### src/rtl/prog_loader.sv
`default_nettype none
// +--------------------------------------------------------------------------+
// | Module      : prog_loader                                                |
// | Description : Host-side program loader for the core. Streams instruction |
// |               words into instruction RAM from a base address, pulses the |
// |               core Start, counts run cycles until Halt and reports Done, |
// |               Cycle_Count and a sticky Error (overflow or timeout).      |
// | Ports       : CLK, Reset_n (async, active low)                           |
// |               Cmd_Go/Base_Addr      - begin a load at a base address     |
// |               In_Valid/In_Ready/In_Word/In_Last - word stream handshake  |
// |               Wr_En/Wr_Addr/Wr_Data - instruction RAM write port         |
// |               Start/Start_Addr/Halt - core start/finish interface        |
// |               Busy/Done/Error/Cycle_Count - status to the host           |
// | Revision    : 1.0 - initial release                                      |
// +--------------------------------------------------------------------------+
module prog_loader #(
  parameter int ADDR_W       = 8,
  parameter int INSTR_W      = 9,
  parameter int START_CYCLES = 2,
  parameter int CNT_W        = 16,
  parameter int MAX_CYCLES   = 0
) (
  input  logic               CLK,
  input  logic               Reset_n,
  input  logic               Cmd_Go,
  input  logic [ADDR_W-1:0]  Base_Addr,
  input  logic               In_Valid,
  output logic               In_Ready,
  input  logic [INSTR_W-1:0] In_Word,
  input  logic               In_Last,
  output logic               Wr_En,
  output logic [ADDR_W-1:0]  Wr_Addr,
  output logic [INSTR_W-1:0] Wr_Data,
  output logic               Start,
  output logic [ADDR_W-1:0]  Start_Addr,
  input  logic               Halt,
  output logic               Busy,
  output logic               Done,
  output logic               Error,
  output logic [CNT_W-1:0]   Cycle_Count
);

  localparam int             c_SC_W    = (START_CYCLES > 1) ? $clog2(START_CYCLES) : 1;
  localparam logic [c_SC_W-1:0] c_SC_LAST = c_SC_W'(START_CYCLES - 1);
  localparam logic [CNT_W-1:0]  c_MAX     = CNT_W'(MAX_CYCLES);
  localparam bit             c_TO_EN   = (MAX_CYCLES != 0);

  typedef enum logic [2:0] {
    S_IDLE  = 3'd0,
    S_LOAD  = 3'd1,
    S_START = 3'd2,
    S_RUN   = 3'd3,
    S_DONE  = 3'd4
  } state_t;

  state_t              r_state;
  state_t              w_next;
  logic [ADDR_W-1:0]   r_ptr;
  logic [ADDR_W-1:0]   r_startAddr;
  logic [c_SC_W-1:0]   r_startCnt;
  logic                r_wrEn;
  logic [ADDR_W-1:0]   r_wrAddr;
  logic [INSTR_W-1:0]  r_wrData;
  logic                r_busy;
  logic                r_done;
  logic                r_error;
  logic [CNT_W-1:0]    r_cnt;

  logic w_accept;
  logic w_beat;
  logic w_overflow;
  logic w_timeout;
  logic w_runEnd;

  // In_Ready is a pure decode of the state register, so it drops with reset.
  assign w_beat     = (r_state == S_LOAD) && In_Valid;
  // A non-last word at the top address has nowhere for its successor to go.
  assign w_overflow = w_beat && !In_Last && (r_ptr == {ADDR_W{1'b1}});
  // Timeout is evaluated on the cycle the count already equals the limit;
  // Halt in that same cycle takes priority.
  assign w_timeout  = c_TO_EN && (r_cnt == c_MAX);
  assign w_runEnd   = (r_state == S_RUN) && (Halt || w_timeout);

  always_comb begin
    w_next   = r_state;
    w_accept = 1'b0;
    case (r_state)
      S_IDLE, S_DONE: begin
        if (Cmd_Go) begin
          w_next   = S_LOAD;
          w_accept = 1'b1;
        end
      end
      S_LOAD: begin
        if (w_beat && In_Last)  w_next = S_START;
        else if (w_overflow)    w_next = S_DONE;
      end
      S_START: begin
        if (r_startCnt == c_SC_LAST) w_next = S_RUN;
      end
      S_RUN: begin
        if (w_runEnd) w_next = S_DONE;
      end
      default: w_next = S_IDLE;
    endcase
  end

  always_ff @(posedge CLK or negedge Reset_n) begin
    if (!Reset_n) r_state <= S_IDLE;
    else          r_state <= w_next;
  end

  always_ff @(posedge CLK or negedge Reset_n) begin
    if (!Reset_n) begin
      r_ptr       <= '0;
      r_startAddr <= '0;
      r_startCnt  <= '0;
      r_wrEn      <= 1'b0;
      r_wrAddr    <= '0;
      r_wrData    <= '0;
      r_busy      <= 1'b0;
      r_done      <= 1'b0;
      r_error     <= 1'b0;
      r_cnt       <= '0;
    end else begin
      r_busy <= (w_next == S_LOAD) || (w_next == S_START) || (w_next == S_RUN);
      r_wrEn <= w_beat;

      if (w_accept) begin
        r_ptr       <= Base_Addr;
        r_startAddr <= Base_Addr;
      end else if (w_beat) begin
        r_wrAddr <= r_ptr;
        r_wrData <= In_Word;
        r_ptr    <= r_ptr + ADDR_W'(1);
      end

      if (r_state == S_START && r_startCnt != c_SC_LAST)
        r_startCnt <= r_startCnt + c_SC_W'(1);
      else
        r_startCnt <= '0;

      if (w_accept) begin
        r_done  <= 1'b0;
        r_error <= 1'b0;
        r_cnt   <= '0;
      end else begin
        if (w_overflow || w_runEnd) r_done <= 1'b1;
        if (w_overflow || (w_runEnd && !Halt)) r_error <= 1'b1;
        // The cycle that ends the run (Halt or timeout) is not counted.
        if (r_state == S_RUN && !w_runEnd && r_cnt != {CNT_W{1'b1}})
          r_cnt <= r_cnt + CNT_W'(1);
      end
    end
  end

  assign In_Ready    = (r_state == S_LOAD);
  assign Start       = (r_state == S_START);
  assign Start_Addr  = r_startAddr;
  assign Wr_En       = r_wrEn;
  assign Wr_Addr     = r_wrAddr;
  assign Wr_Data     = r_wrData;
  assign Busy        = r_busy;
  assign Done        = r_done;
  assign Error       = r_error;
  assign Cycle_Count = r_cnt;

endmodule
`default_nettype wire

### config.mk
export PLATFORM = asap7
export DESIGN_NAME = prog_loader
export DESIGN_NICKNAME = d
export VERILOG_FILES = /design/src/rtl/prog_loader.sv
export SDC_FILE = /design/constraint.sdc
export NUM_CORES = 1
export LEC_CHECK = 0
export BUFFER_PORTS_ARGS = -buffer_cell BUFx3_ASAP7_75t_R
export CAP_MARGIN = 25
export CORE_MARGIN = 1
export CORE_UTILIZATION = 25
export CORNER = BC
export DETAILED_ROUTE_END_ITERATION = 8
export PLACE_DENSITY_LB_ADDON = 0.08
export SLEW_MARGIN = 40
export SYNTH_ARGS = -nofsm -noshare
export SYNTH_HDL_FRONTEND = slang
export SYNTH_SLANG_ARGS = --single-unit
### constraint.sdc
# times in ps, capacitances in fF
create_clock -name CLK -period 400 [get_ports CLK]
set_clock_uncertainty 20 [all_clocks]
set_input_delay 80 -clock CLK [delete_from_list [all_inputs] [get_ports CLK]]
set_output_delay 80 -clock CLK [all_outputs]
set_load 1 [all_outputs]
# [Word level (Yosys, flattened, before mapping)]
# Cells that the tools add are included.
[classes] mux=17 n_addsub=3 reduce_logical=23 bitwise_logic=2 n_eq_ne=9
[op_table] operator="$mux W16" n=2
[op_table] operator="$add A16 B1 Y16 const B" n=1
[op_table] operator="$mux W8" n=2
[op_table] operator="$ne A16 B16 Y1 const B" n=1
[op_table] operator="$mux W3" n=5
[op_table] operator="$eq A3 B2 Y1 const B" n=4
[op_table] operator="$pmux W3 S4" n=1
[op_table] operator="$logic_and A1 B1 Y1" n=9
[op_table] operator="$add A8 B1 Y8 const B" n=1
[op_table] operator="$eq A8 B8 Y1 const B" n=1
[op_table] operator="$reduce_bool A2 Y1" n=4
[op_table] operator="$mux W1" n=7
[op_table] operator="$eq A3 B1 Y1 const B" n=2
[op_table] operator="$logic_or A1 B1 Y1" n=4
[op_table] operator="$eq A3 B3 Y1 const B" n=1
[op_table] operator="$logic_not A1 Y1" n=3
[op_table] operator="$logic_not A3 Y1" n=1
[op_table] operator="$not A1 Y1" n=2
[op_table] operator="$reduce_and A2 Y1" n=1
[op_table] operator="$reduce_or A2 Y1" n=1
[op_table] operator="$add A1 B1 Y1 const B" n=1
[totals] out_inout_bits=47 input_bits=23 register_bits=57 elab_cells=65

# [Depth between registers and ports, before layout]
# Gate-level depths: netlist (run 1).
[depth] word_depth=10 depth_mapped=8 depth_no_buf=5

# [Least setup slack after synthesis (run 1)]
# No wires, ideal clock.
[synth_timing] kind="flip-flop to flip-flop" from="reg r_ptr[0]" to="reg r_busy, in the netlist Busy" synth_period_minus_slack_ps=265.7 path_stages_with_launch=6 setup_ps=6.3 path_slack_ps=134.3 n_path_buf=0 required_ps=373.7 arrival_time_ps=239.4 path_cell_list="DFFASRHQNx1 -> OR4x1 -> OR5x1 -> OR5x2 -> OA211x2 -> OR5x1"
[synth_via] elab_chain_len=8 word_cells_on_any_way=10 cone_classes="eq/ne (4); mux (3); reduce/logical (3)"
[synth_lines] item="start: declaration" line_no="58" rtl="logic [ADDR_W-1:0] r_ptr;"
[synth_lines] item="start signal: assignment" line_no="130" rtl="r_ptr <= Base_Addr;"
[synth_lines] item="start signal: assignment" line_no="135" rtl="r_ptr <= r_ptr + ADDR_W'(1);"
[synth_lines] item="$eq A8 B8 Y1 (*)" line_no="78" rtl="assign w_overflow = w_beat && !In_Last && (r_ptr == {ADDR_W{1'b1}});"
[synth_lines] item="$logic_and A1 B1 Y1 (*)" line_no="78"
[synth_lines] item="$mux W3 (*)" line_no="96" rtl="else if (w_overflow) w_next = S_DONE;"
[synth_lines] item="$mux W3 (*)" line_no="95" rtl="if (w_beat && In_Last) w_next = S_START;"
[synth_lines] item="$pmux W3 S4 (*)" line_no="87" rtl="case (r_state)"
[synth_lines] item="$eq A3 B1 Y1 or $eq A3 B2 Y1 (tied branches)" line_no="126" rtl="r_busy <= (w_next == S_LOAD) || (w_next == S_START) || (w_next == S_RUN);"
[synth_lines] item="$logic_or A1 B1 Y1" line_no="126"
[synth_lines] item="$logic_or A1 B1 Y1 (*)" line_no="126"
[synth_lines] item="end signal: assignment" line_no="126"
[synth_lines] item="end: declaration" line_no="64" rtl="logic r_busy;"
# Mark *: on every way between the ends. The rest lies on a longest branch, timed or not.
# A chain may end at the register's enable or synchronous reset.

# [Final worst setup path (run 1)]
# Same ends and word-level chain as after synthesis.

==> impl_metrics.py, run 1 <==
metrics = {
    "pwr": {
        "worst_vdd_rail_ir_drop_v": 0.00289,
        "power_per_cell_area_nw_per_um2": 17200,
        "power_leakage_nw": 25.9,
    },
    "critical_path": {
        "worst_ep_arrival_ps": 301,
        "required_time_of_the_critical_path_ps": 420,
        "setup.worst_path.start_class": "flop",
        "timing.setup.critical_path_class": "reg -> reg",
        "cp_max_fo": 6,
        "number_of_cells_on_the_worst_reg_to_reg_path": 5,
        "critPathCaptureType": "flop",
    },
    "yosys": {
        "netlist_instances": 282,
        "yosysSeqAreaShare": 0.533,
        "ys_seq_elements": 57,
        "post_synth_num_cell_types": 27,
        "synth.yosys.warnings": 1,
        "synth.cell_area_um2": 40.5,
        "synthesis.area_per_instance_um2": 0.144,
    },
    "global_route": {
        "grt_pass1_wl_um": 1390,
        "via_count_of_the_first_global_routing_pass": 2676,
        "grt_start_max_net_pins": 58,
        "grt_resource_usage_total": 0.0531,
        "globalRoute.totalOverflow": 0,
    },
    "clock_tree": {
        "cts_tree": "built",
        "cts_sinks": 57,
        "cts_buffer_depth": 2,
        "cts.clk_slew.worst_paths_ps": 15,
        "cts_resized": 0,
        "cts.hold.buffers_added": 0,
        "cts_setup_buffers": 0,
        "cts_root_buf": "BUFx4_ASAP7_75t_R",
        "cts_buffers": 9,
        "clk_latency_ps": 46,
        "cts_htree_levels": 3,
    },
    "finish": {
        "register_area_um2": 21.6,
        "diodes": 0,
        "n_fill_cell": 827,
        "layout-area-overhead-vs-synth_pct": 30.7,
        "final_cells": 505,
        "layout.cell_area.non_filler_um2": 53.0,
        "multi_input_area_um2": 15.4,
        "final_net_count": 431,
        "drive_above_1_share": 0.354,
        "final_core_util": 0.336,
    },
    "floorplan": {
        "placementRows": 46,
        "die_h_um": 14.7,
        "num_io_pins": 70,
        "dieArea_um2": 217,
        "initial_standard_cell_utilization_of_the_core": 0.257,
        "die_width_um": 14.7,
        "core_area_um2": 158,
    },
    "timing": {
        "rsz_0062_raised_after_global_routing": "false",
        "fin_crit_ps": 281,
        "timing.final.crit_share": 0.703,
        "fmax_mhz": 3550,
        "timing.final.setup_violations": 0,
        "worst_hold_slack_ps": 21.0,
        "timing_max_transition_violations_final": 0,
        "timing.slew.headroom": 0.549,
        "timing_worst_slew_pin_value_ps": 144,
        "report.final.hold_viol_count": 0,
        "setup_tns_ps": 0,
    },
    "placed_design": {
        "dp_hpwl_um": 627,
        "placement_stage_cell_area_um2": 51.1,
        "placement.io_buffers": 69,
        "place.detailed.instances": 489,
        "finalWeightedCongestion": 0.526,
    },
    "detailed_routing": {
        "drc_violation_count_after_routing": 0,
        "detail_route.iter0.violations": 73,
        "wire_per_inst_um": 1.76,
        "via_per_inst": 5.70,
        "ant_nets": 0,
        "drt-total-wl_um": 887,
        "routed-via-count": 2881,
        "firstDrtPassIters": 3,
    },
    "run_status": {
        "outcome": "complete, no violations",
    },
    "job": {
        "maxCapViolCount": 0,
    },
    "hold_path": {
        "timing.hold.worst_path_depth": 1,
        "worstHoldPathType": "reg -> reg",
    },
}
[layout make-up]
class,count,area share
Tie cell,57,0.0471
Timing Repair Buffer,72,0.120
Tap cell,92,0.0506
Inverter,58,0.0479
Clock inverter,1,0.00138
Clock buffer,15,0.0344
Sequential cell,57,0.408
Multi-Input combinational cell,153,0.291
[path summary, 6_finish.rpt]
check                          from              end  slack (ps)
setup / recovery           r_ptr[0]             Busy         119
hold / removal                Error            Error          21
setup reg to reg           r_ptr[0]             Busy         119
hold reg to reg               Error            Error          21
max in group asynchronous   Reset_n  Cycle_Count[11]         291
min in group asynchronous   Reset_n       r_startCnt          34
[cells in the final DEF (no fill, tap or decap), types with 3 or more instances in the layout]
master / n
OR4x1_ASAP7_75t_R: 8
AO21x1_ASAP7_75t_R: 24
AOI21x1_ASAP7_75t_R: 4
BUFx4_ASAP7_75t_R: 9
DFFASRHQNx1_ASAP7_75t_R: 57
NOR2x1_ASAP7_75t_R: 4
OR2x2_ASAP7_75t_R: 7
XNOR2x2_ASAP7_75t_R: 3
BUFx8_ASAP7_75t_R: 3
AND2x2_ASAP7_75t_R: 23
OAI21x1_ASAP7_75t_R: 13
NAND2x1_ASAP7_75t_R: 11
TIEHIx1_ASAP7_75t_R: 57
AND3x1_ASAP7_75t_R: 12
XOR2x2_ASAP7_75t_R: 3
OA211x2_ASAP7_75t_R: 8
OR5x1_ASAP7_75t_R: 6
OR3x1_ASAP7_75t_R: 9
BUFx3_ASAP7_75t_R: 71
OA21x2_ASAP7_75t_R: 9
INVx1_ASAP7_75t_R: 58
[synthesized netlist by cell type]
master / instances / area share
INVx1_ASAP7_75t_R: 58 / 0.063
DFFASRHQNx1_ASAP7_75t_R: 57 / 0.53
AO21x1_ASAP7_75t_R: 24 / 0.052
AND2x2_ASAP7_75t_R: 23 / 0.050
BUFx2_ASAP7_75t_R: 13 / 0.023
OAI21x1_ASAP7_75t_R: 13 / 0.037
AND3x1_ASAP7_75t_R: 12 / 0.026
NAND2x1_ASAP7_75t_R: 11 / 0.024
OA21x2_ASAP7_75t_R: 9 / 0.023
OR3x1_ASAP7_75t_R: 9 / 0.019
OA211x2_ASAP7_75t_R: 8 / 0.023
OR4x1_ASAP7_75t_R: 8 / 0.020
OR2x2_ASAP7_75t_R: 7 / 0.015
OR5x1_ASAP7_75t_R: 6 / 0.017
AOI21x1_ASAP7_75t_R: 4 / 0.012
NOR2x1_ASAP7_75t_R: 4 / 0.0086
XNOR2x2_ASAP7_75t_R: 3 / 0.012
XOR2x2_ASAP7_75t_R: 3 / 0.012
OR3x4_ASAP7_75t_R: 2 / 0.0065
AO32x1_ASAP7_75t_R: 1 / 0.0029
NAND3x1_ASAP7_75t_R: 1 / 0.0040
NOR3x1_ASAP7_75t_R: 1 / 0.0040
OAI22x1_ASAP7_75t_R: 1 / 0.0036
OR2x4_ASAP7_75t_R: 1 / 0.0029
OR4x2_ASAP7_75t_R: 1 / 0.0029
OR5x2_ASAP7_75t_R: 1 / 0.0032
TIEHIx1_ASAP7_75t_R: 1 / 0.0011
[flip-flops by register name, indices dropped and copies added, names as in the netlist]
register     flops
Wr_Data          9
Cycle_Count     16
Done             1
r_startCnt       1
Error            1
r_state          3
r_ptr            8
Start_Addr       8
Busy             1
Wr_En            1
Wr_Addr          8
[per-layer routing]
| metal | up-vias | wire, um | track usage |
|---|---|---|---|
| M7 | - | 0 | 0 |
| M6 | 0 | 0 | 0 |
| M5 | 0 | 50 | 0.0299 |
| M4 | 49 | 73 | 0.0230 |
| M3 | 129 | 388 | 0.0915 |
| M2 | 1596 | 374 | 0.120 |
| M1 | 1107 | - | - |
[critical path: stages, from the launching register on]
cell,delay (ps)
DFFASRHQNx1_ASAP7_75t_R,59
OR4x1_ASAP7_75t_R,35
OR5x1_ASAP7_75t_R,44
OR5x2_ASAP7_75t_R,50
OA211x2_ASAP7_75t_R,34
OR5x1_ASAP7_75t_R,33
[through the flow]
stage                     setup slack, ps  power, W
after detailed placement              118  0.000731
after floorplan                       134  0.000609
final                                 119  0.000911
after global placement                120  0.000731
after global routing                  112  0.000950
after CTS                             117  0.000922
[logic make-up (layout without fill, tap and decap cells)]
logic type             after synthesis  in the layout  synth area share
AO/OA/AOI/OAI                       60             60             0.153
AND/OR/NAND/NOR                     87             87             0.203
XOR/XNOR                             6              6            0.0237
other                                1             57           0.00108
flip-flops                          57             57             0.533
buffers and inverters               71            146            0.0860
[power by group]
| part | switching (W) | leakage [nW] | internal, W | total, W |
|---|---|---|---|---|
| combinational | 0.000164 | 18.1 | 0.000213 | 0.000377 |
| sequential | 0.0000519 | 6.30 | 0.000292 | 0.000344 |
| clock | 0.0000782 | 1.51 | 0.000111 | 0.000189 |
(Power assumes the default switching activity.)
==> run 2: changes to the inputs <==
--- a/config.mk
+++ b/config.mk
@@ -5,6 +5,7 @@
 export SDC_FILE = /design/constraint.sdc
 export NUM_CORES = 1
 export LEC_CHECK = 0
+export ABC_AREA = 1
 export BUFFER_PORTS_ARGS = -buffer_cell BUFx3_ASAP7_75t_R
 export CAP_MARGIN = 25
 export CORE_MARGIN = 1
==> constraint.sdc (replaced) <==
# times in ps, capacitances in fF
create_clock -name CLK -period 256 [get_ports CLK]
set_clock_uncertainty 20 [all_clocks]
set_input_delay 51.2 -clock CLK [delete_from_list [all_inputs] [get_ports CLK]]
set_output_delay 51.2 -clock CLK [all_outputs]
set_load 1 [all_outputs]
==> impl_metrics.py, run 2 <==
metrics = {
    "floorplan": {
        "num_io_pins": 70,
        "core_area_um2": 183,
        "die_h_um": 15.6,
        "die_width_um": 15.6,
        "dieArea_um2": 243,
        "initial_standard_cell_utilization_of_the_core": 0.252,
        "placementRows": 50,
    },
    "global_route": {
        "grt_resource_usage_total": 0.0536,
        "grt_util_m3": 0.0983,
        "via_count_of_the_first_global_routing_pass": 3108,
        "m4_usage": 0.0259,
        "grt_start_max_net_pins": 58,
        "gr-max-usage-layer": "M2",
        "global_route.usage.m2": 0.123,
        "grt_pass1_wl_um": 1610,
        "globalRoute.totalOverflow": 0,
    },
    "critical_path": {
        "worst_ep_arrival_ps": 173,
        "cp_top_family": "flip-flops",
        "timing.critical_path.slowest_stage_cell": "DFFASRHQNx1_ASAP7_75t_R",
        "critical-path-max-stage-delay_ps": 60,
        "crit_chain": "AND3x1 -> BUFx3 -> BUFx3",
        "required_time_of_the_critical_path_ps": 185,
        "worst-path-buf-inv": 2,
        "timing.setup.critical_path_class": "reg -> out",
        "cp_max_fo": 11,
        "critPathCaptureType": "output pin",
        "setup.worst_path.start_class": "flop",
        "cp_common_cell": "BUFx3_ASAP7_75t_R",
    },
    "finish": {
        "drive_above_1_share": 0.295,
        "final_core_util": 0.325,
        "layout.cells.most_common": "BUFx3_ASAP7_75t_R",
        "final_net_count": 493,
        "n_fill_cell": 956,
        "final_cells": 575,
        "most-common-layout-cells": "BUFx3_ASAP7_75t_R (75), INVx1_ASAP7_75t_R (58), DFFASRHQNx1_ASAP7_75t_R (57), TIEHIx1_ASAP7_75t_R (57), NOR2x1_ASAP7_75t_R (44)",
        "diodes": 0,
        "layout-area-overhead-vs-synth_pct": 28.7,
        "max_reg_flops": 16,
    },
    "job": {
        "maxCapViolCount": 0,
    },
    "yosys": {
        "yosys.cell_count.top_type": "INVx1_ASAP7_75t_R",
        "dominant_combinational_cell_family_by_area_after_synthesis": "simple AND/OR/NAND/NOR gates",
        "most_area_consuming_cells_after_synthesis": "DFFASRHQNx1_ASAP7_75t_R (47%), NOR2x1_ASAP7_75t_R (8.3%), AO21x1_ASAP7_75t_R (5.7%)",
        "synthesis.area_per_instance_um2": 0.138,
        "fraction_of_the_mapped_netlist_area_in_simple_logic_gates": 0.262,
        "ys_seq_elements": 57,
        "synth_top_cells_by_count": "INVx1_ASAP7_75t_R (58), DFFASRHQNx1_ASAP7_75t_R (57), NOR2x1_ASAP7_75t_R (44), AO21x1_ASAP7_75t_R (30), NAND2x1_ASAP7_75t_R (27)",
        "parity_gate_share_of_the_synthesized_area_counting_xor_and_xnor_cells": 0.0208,
        "netlist.area_leader.share": 0.468,
        "synth-compound-area-share": 0.161,
        "synth_top_cell_by_area": "DFFASRHQNx1_ASAP7_75t_R",
        "yosysSeqAreaShare": 0.468,
        "synth.cell_area_um2": 46.2,
        "dominantRegCellSynth": "DFFASRHQNx1_ASAP7_75t_R",
        "synth.yosys.warnings": 1,
        "netlist_instances": 334,
        "post_synth_fa_ha_maj_area_fraction": 0,
        "post_synth_num_cell_types": 28,
        "ys_async_sr_fraction": 1.00,
    },
    "clock_tree": {
        "cts_htree_levels": 3,
        "cts_root_buf": "BUFx4_ASAP7_75t_R",
        "cts_sinks": 57,
        "cts_resized": 0,
        "clk_latency_ps": 47,
        "cts_buffers": 9,
        "cts_tree": "built",
        "cts_buffer_depth": 2,
        "cts.clk_slew.worst_paths_ps": 16,
    },
    "timing": {
        "rsz_0062_raised_after_global_routing": "false",
        "timing.slew.headroom": 0.517,
        "timing_worst_slew_pin_value_ps": 154,
        "timing_max_transition_violations_final": 0,
        "report.final.hold_viol_count": 1,
        "fmax_mhz": 4100,
        "worst_hold_slack_ps": -1.39,
        "timing.final.setup_violations": 0,
        "fin_crit_ps": 244,
        "setup_tns_ps": 0,
        "timing.final.crit_share": 0.952,
    },
    "detailed_routing": {
        "drt-total-wl_um": 1010,
        "detail_route.iter0.violations": 66,
        "ant_nets": 0,
        "wire_per_inst_um": 1.75,
        "drc_violation_count_after_routing": 0,
        "routed-via-count": 3143,
        "via_per_inst": 5.47,
        "firstDrtPassIters": 3,
    },
    "placed_design": {
        "dp_hpwl_um": 741,
        "place.detailed.instances": 553,
        "placement.io_buffers": 69,
        "finalWeightedCongestion": 0.499,
    },
    "hold_path": {
        "worstHoldPathType": "in -> async",
    },
    "run_status": {
        "outcome": "complete, but fails checks",
        "violations_in_the_final_reports": "hold timing",
    },
    "pwr": {
        "power_leakage_nw": 28.1,
        "power_per_cell_area_nw_per_um2": 25400,
        "worst_vdd_rail_ir_drop_v": 0.00463,
    },
}
[run 2: cell types whose count changed in the layout (fill, tap and decap cells not counted), sizes merged, moves of 8 or more]
cell,delta
NOR2,+43
INV,+8
NAND2,+18
AOI21,+13
OR3,-11
OA211,-8
[run 2: kinds of logic (layout without fill, tap and decap cells)]
logic type | after synthesis | in the layout
xor+xnor | 6 | 6
compound gates | 71 | 71
other cells | 1 | 57
flops | 57 | 57
buf+inv | 76 | 161
simple gates | 123 | 123
[run 2: final cells by class]
| class | count | area (um^2) | share of cell area |
|---|---|---|---|
| inverters | 64 | 2.92 | 0.0491 |
| clock buffers | 13 | 1.68 | 0.0282 |
| flip-flops and latches | 57 | 21.6 | 0.364 |
| tie cells | 57 | 2.49 | 0.0420 |
| repair buffers | 81 | 7.07 | 0.119 |
| clock inverters | 3 | 0.248 | 0.00417 |
| multi-input cells | 200 | 20.5 | 0.345 |
| well taps | 100 | 2.92 | 0.0491 |
[run 2: per-layer routing]
metal	vias to the layer above	wire [um]	part of all wire
M3	116	453	0.45
M4	40	69	0.068
M2	1738	450	0.45
M7	-	0	0
M1	1249	-	-
M6	0	0	0
M5	0	36	0.036
[run 2: through the flow]
step                      hold WS (ps)  cell area, um^2  setup WS (ps)  total power (W)
after global placement            18.3             57.0           30.6          0.00122
after CTS                         1.15             59.3           9.38          0.00153
final                            -1.39             59.4           12.2          0.00151
after detailed placement          18.5             57.0           28.1          0.00122
after global routing             0.211             59.4           2.52          0.00158
after floorplan                   14.3             48.6           49.7          0.00101
[run 2: what timing repair did]
| action | in CTS | in global routing |
|---|---|---|
| hold buffers | 4 | 1 |
| hold endpoints to repair | 5 | 1 |
| setup buffers | 1 | 0 |
| endpoints found under the setup margin | 1 | 0 |
[run 2: worst paths after layout]
| path | startpoint | to | slack (ps) | cells past startpoint |
|---|---|---|---|---|
| max | r_state[1] | In_Ready | 12 | 3 |
| max reg2reg | r_state[2] | Cycle_Count[4] | 36 | 8 |
| max in group asynchronous | Reset_n | Start_Addr[0] | 176 | 1 |
| min reg2reg | Start_Addr[2] | Start_Addr[2] | 19 | 1 |
| min in group CLK | In_Word[8] | Wr_Data[8] | 4 | 3 |
| min | Reset_n | Wr_Data[8] | -1 | 1 |
[run 2: where the power goes]
part / total (W) / internal, W / switching, W
clock: 0.000304 / 0.000169 / 0.000135
combinational: 0.000674 / 0.000325 / 0.000349
sequential: 0.000528 / 0.000447 / 0.0000813
total: 0.00151 / 0.000940 / 0.000566
==> run 3: changes to the inputs <==
--- a/config.mk
+++ b/config.mk
@@ -8,6 +8,7 @@
 export ABC_AREA = 1
 export BUFFER_PORTS_ARGS = -buffer_cell BUFx3_ASAP7_75t_R
 export CAP_MARGIN = 25
+export CORE_ASPECT_RATIO = 0.6
 export CORE_MARGIN = 1
 export CORE_UTILIZATION = 25
 export CORNER = BC
==> impl_metrics.py, run 3 (same netlist as run 2, synthesis figures left out) <==
metrics = {
    "floorplan": {
        "die_width_um": 19.5,
        "die_h_um": 12.5,
        "num_io_pins": 70,
        "placementRows": 38,
        "core_area_um2": 180,
        "initial_standard_cell_utilization_of_the_core": 0.257,
        "dieArea_um2": 245,
    },
    "critical_path": {
        "worst_ep_arrival_ps": 173,
        "worst-path-buf-inv": 2,
        "cp_top_family": "flip-flops",
        "cp_common_cell": "BUFx3_ASAP7_75t_R",
        "critical-path-max-stage-delay_ps": 60,
        "critPathCaptureType": "output pin",
        "timing.critical_path.slowest_stage_cell": "DFFASRHQNx1_ASAP7_75t_R",
        "crit_chain": "AND3x1 -> BUFx3 -> BUFx3",
        "setup.worst_path.start_class": "flop",
        "required_time_of_the_critical_path_ps": 185,
        "timing.setup.critical_path_class": "reg -> out",
        "cp_max_fo": 11,
    },
    "clock_tree": {
        "cts_setup_buffers": 0,
        "cts.clk_slew.worst_paths_ps": 14,
        "clk_latency_ps": 46,
        "cts_htree_levels": 3,
        "cts_buffers": 9,
        "cts_sinks": 57,
        "cts_root_buf": "BUFx4_ASAP7_75t_R",
        "cts_tree": "built",
        "cts_buffer_depth": 2,
    },
    "detailed_routing": {
        "ant_nets": 0,
        "detail_route.iter0.violations": 40,
        "drc_violation_count_after_routing": 0,
        "via_per_inst": 5.93,
        "firstDrtPassIters": 3,
        "wire_per_inst_um": 1.93,
        "drt-total-wl_um": 1070,
        "routed-via-count": 3283,
    },
    "finish": {
        "layout.cells.most_common": "BUFx3_ASAP7_75t_R",
        "most-common-layout-cells": "BUFx3_ASAP7_75t_R (79), INVx1_ASAP7_75t_R (58), DFFASRHQNx1_ASAP7_75t_R (57), TIEHIx1_ASAP7_75t_R (57), NOR2x1_ASAP7_75t_R (44)",
        "drive_above_1_share": 0.299,
        "final_net_count": 496,
        "diodes": 0,
        "layout-area-overhead-vs-synth_pct": 28.4,
        "final_core_util": 0.330,
        "max_reg_flops": 16,
    },
    "timing": {
        "timing.slew.headroom": 0.560,
        "fin_crit_ps": 244,
        "rsz_0062_raised_after_global_routing": "false",
        "report.final.hold_viol_count": 0,
        "fmax_mhz": 4100,
        "timing.final.setup_violations": 0,
        "timing_worst_slew_pin_value_ps": 141,
        "timing.final.crit_share": 0.954,
        "setup_tns_ps": 0,
        "timing_max_transition_violations_final": 0,
    },
    "pwr": {
        "power.share.switching": 0.362,
        "power_per_cell_area_nw_per_um2": 26100,
        "share_clk_of_total_power": 0.217,
        "power.share.sequential": 0.341,
        "comb_power_share": 0.442,
        "power_leakage_nw": 29.2,
        "power.internal_w": 0.000985,
        "worst_vdd_rail_ir_drop_v": 0.00427,
        "power.net_switching_w": 0.000560,
        "p_total_w": 0.00154,
    },
    "job": {
        "maxCapViolCount": 0,
    },
    "placed_design": {
        "placement.io_buffers": 69,
        "finalWeightedCongestion": 0.536,
        "dp_hpwl_um": 785,
    },
    "global_route": {
        "grt_resource_usage_total": 0.0556,
        "via_count_of_the_first_global_routing_pass": 3105,
        "grt_pass1_wl_um": 1660,
        "grt_start_max_net_pins": 58,
        "globalRoute.totalOverflow": 0,
    },
    "run_status": {
        "outcome": "complete, no violations",
    },
    "hold_path": {
        "worstHoldPathType": "in -> reg",
    },
}
run 3: changes by cell type in the layout (fill, tap and decap cells not counted):
cell,previous run,this run
BUFx12_ASAP7_75t_R,1,2
BUFx2_ASAP7_75t_R,5,4
BUFx3_ASAP7_75t_R,75,79
BUFx6f_ASAP7_75t_R,1,2
BUFx8_ASAP7_75t_R,3,4
INVx3_ASAP7_75t_R,2,0
INVx5_ASAP7_75t_R,1,0
run 3: final timing paths:
check	startpoint	endpoint	slack [ps]	cells after the start
hold reg to reg	Start_Addr[1]	Start_Addr[1]	18	1
setup / recovery	r_state[1]	In_Ready	12	3
min in group asynchronous	Reset_n	Cycle_Count[3]	8	1
setup reg to reg	Cycle_Count[0]	Cycle_Count[6]	19	7
hold / removal	Base_Addr[1]	Start_Addr[1]	2	3
max in group asynchronous	Reset_n	Wr_Data[0]	181	1
run 3: worst min-delay path: cells and delay by family:
kind	cells	cell delay, ps
and+or+nand+nor	1	12
buffers and inverters	1	10
AOI/OAI and AO/OA	1	7
run 3: metrics by stage:
stage | hold slack [ps] | instances | setup WS (ps) | area (um^2)
final | 1.95 | 554 | 11.9 | 59.3
after global routing | 0.0104 | 554 | 2.79 | 59.3
after floorplan | 14.3 | 390 | 49.7 | 48.6
after CTS | 0.906 | 554 | 8.17 | 59.3
after detailed placement | 18.5 | 535 | 21.4 | 56.9
after global placement | 18.5 | 535 | 25.5 | 56.9
run 3: metal layers:
layer	track usage	wire, um	up-vias
M1	-	-	1255
M4	0.0268	69	51
M5	0.0194	44	0
M2	0.142	535	1855
M6	0	0	0
M7	0	0	-
M3	0.0874	417	122
run 3: power by group through the flow:
stage          combinational [W]  sequential [W]  clock, W
2_1_floorplan           0.000486        0.000524         0
3_3_place_gp            0.000689        0.000535         0
3_5_place_dp            0.000689        0.000535         0
4_1_cts                 0.000693        0.000528  0.000345
5_1_grt                 0.000725        0.000533  0.000355
6_report                0.000683        0.000526  0.000336
run 3: area by class of cell:
type / instances / area [um^2]
fillers: 938 / 120
flip-flops and latches: 57 / 21.6
multi-input cells: 200 / 20.5
repair buffers: 84 / 7.42
inverters: 64 / 2.92
tie cells: 57 / 2.49
well taps: 76 / 2.22
clock buffers: 16 / 2.16
run 3: repair_timing:
| item | in CTS | in global routing |
|---|---|---|
| hold buffers | 3 | 0 |
| resized for setup | 0 | 0 |
| endpoints found under the hold margin | 4 | 0 |
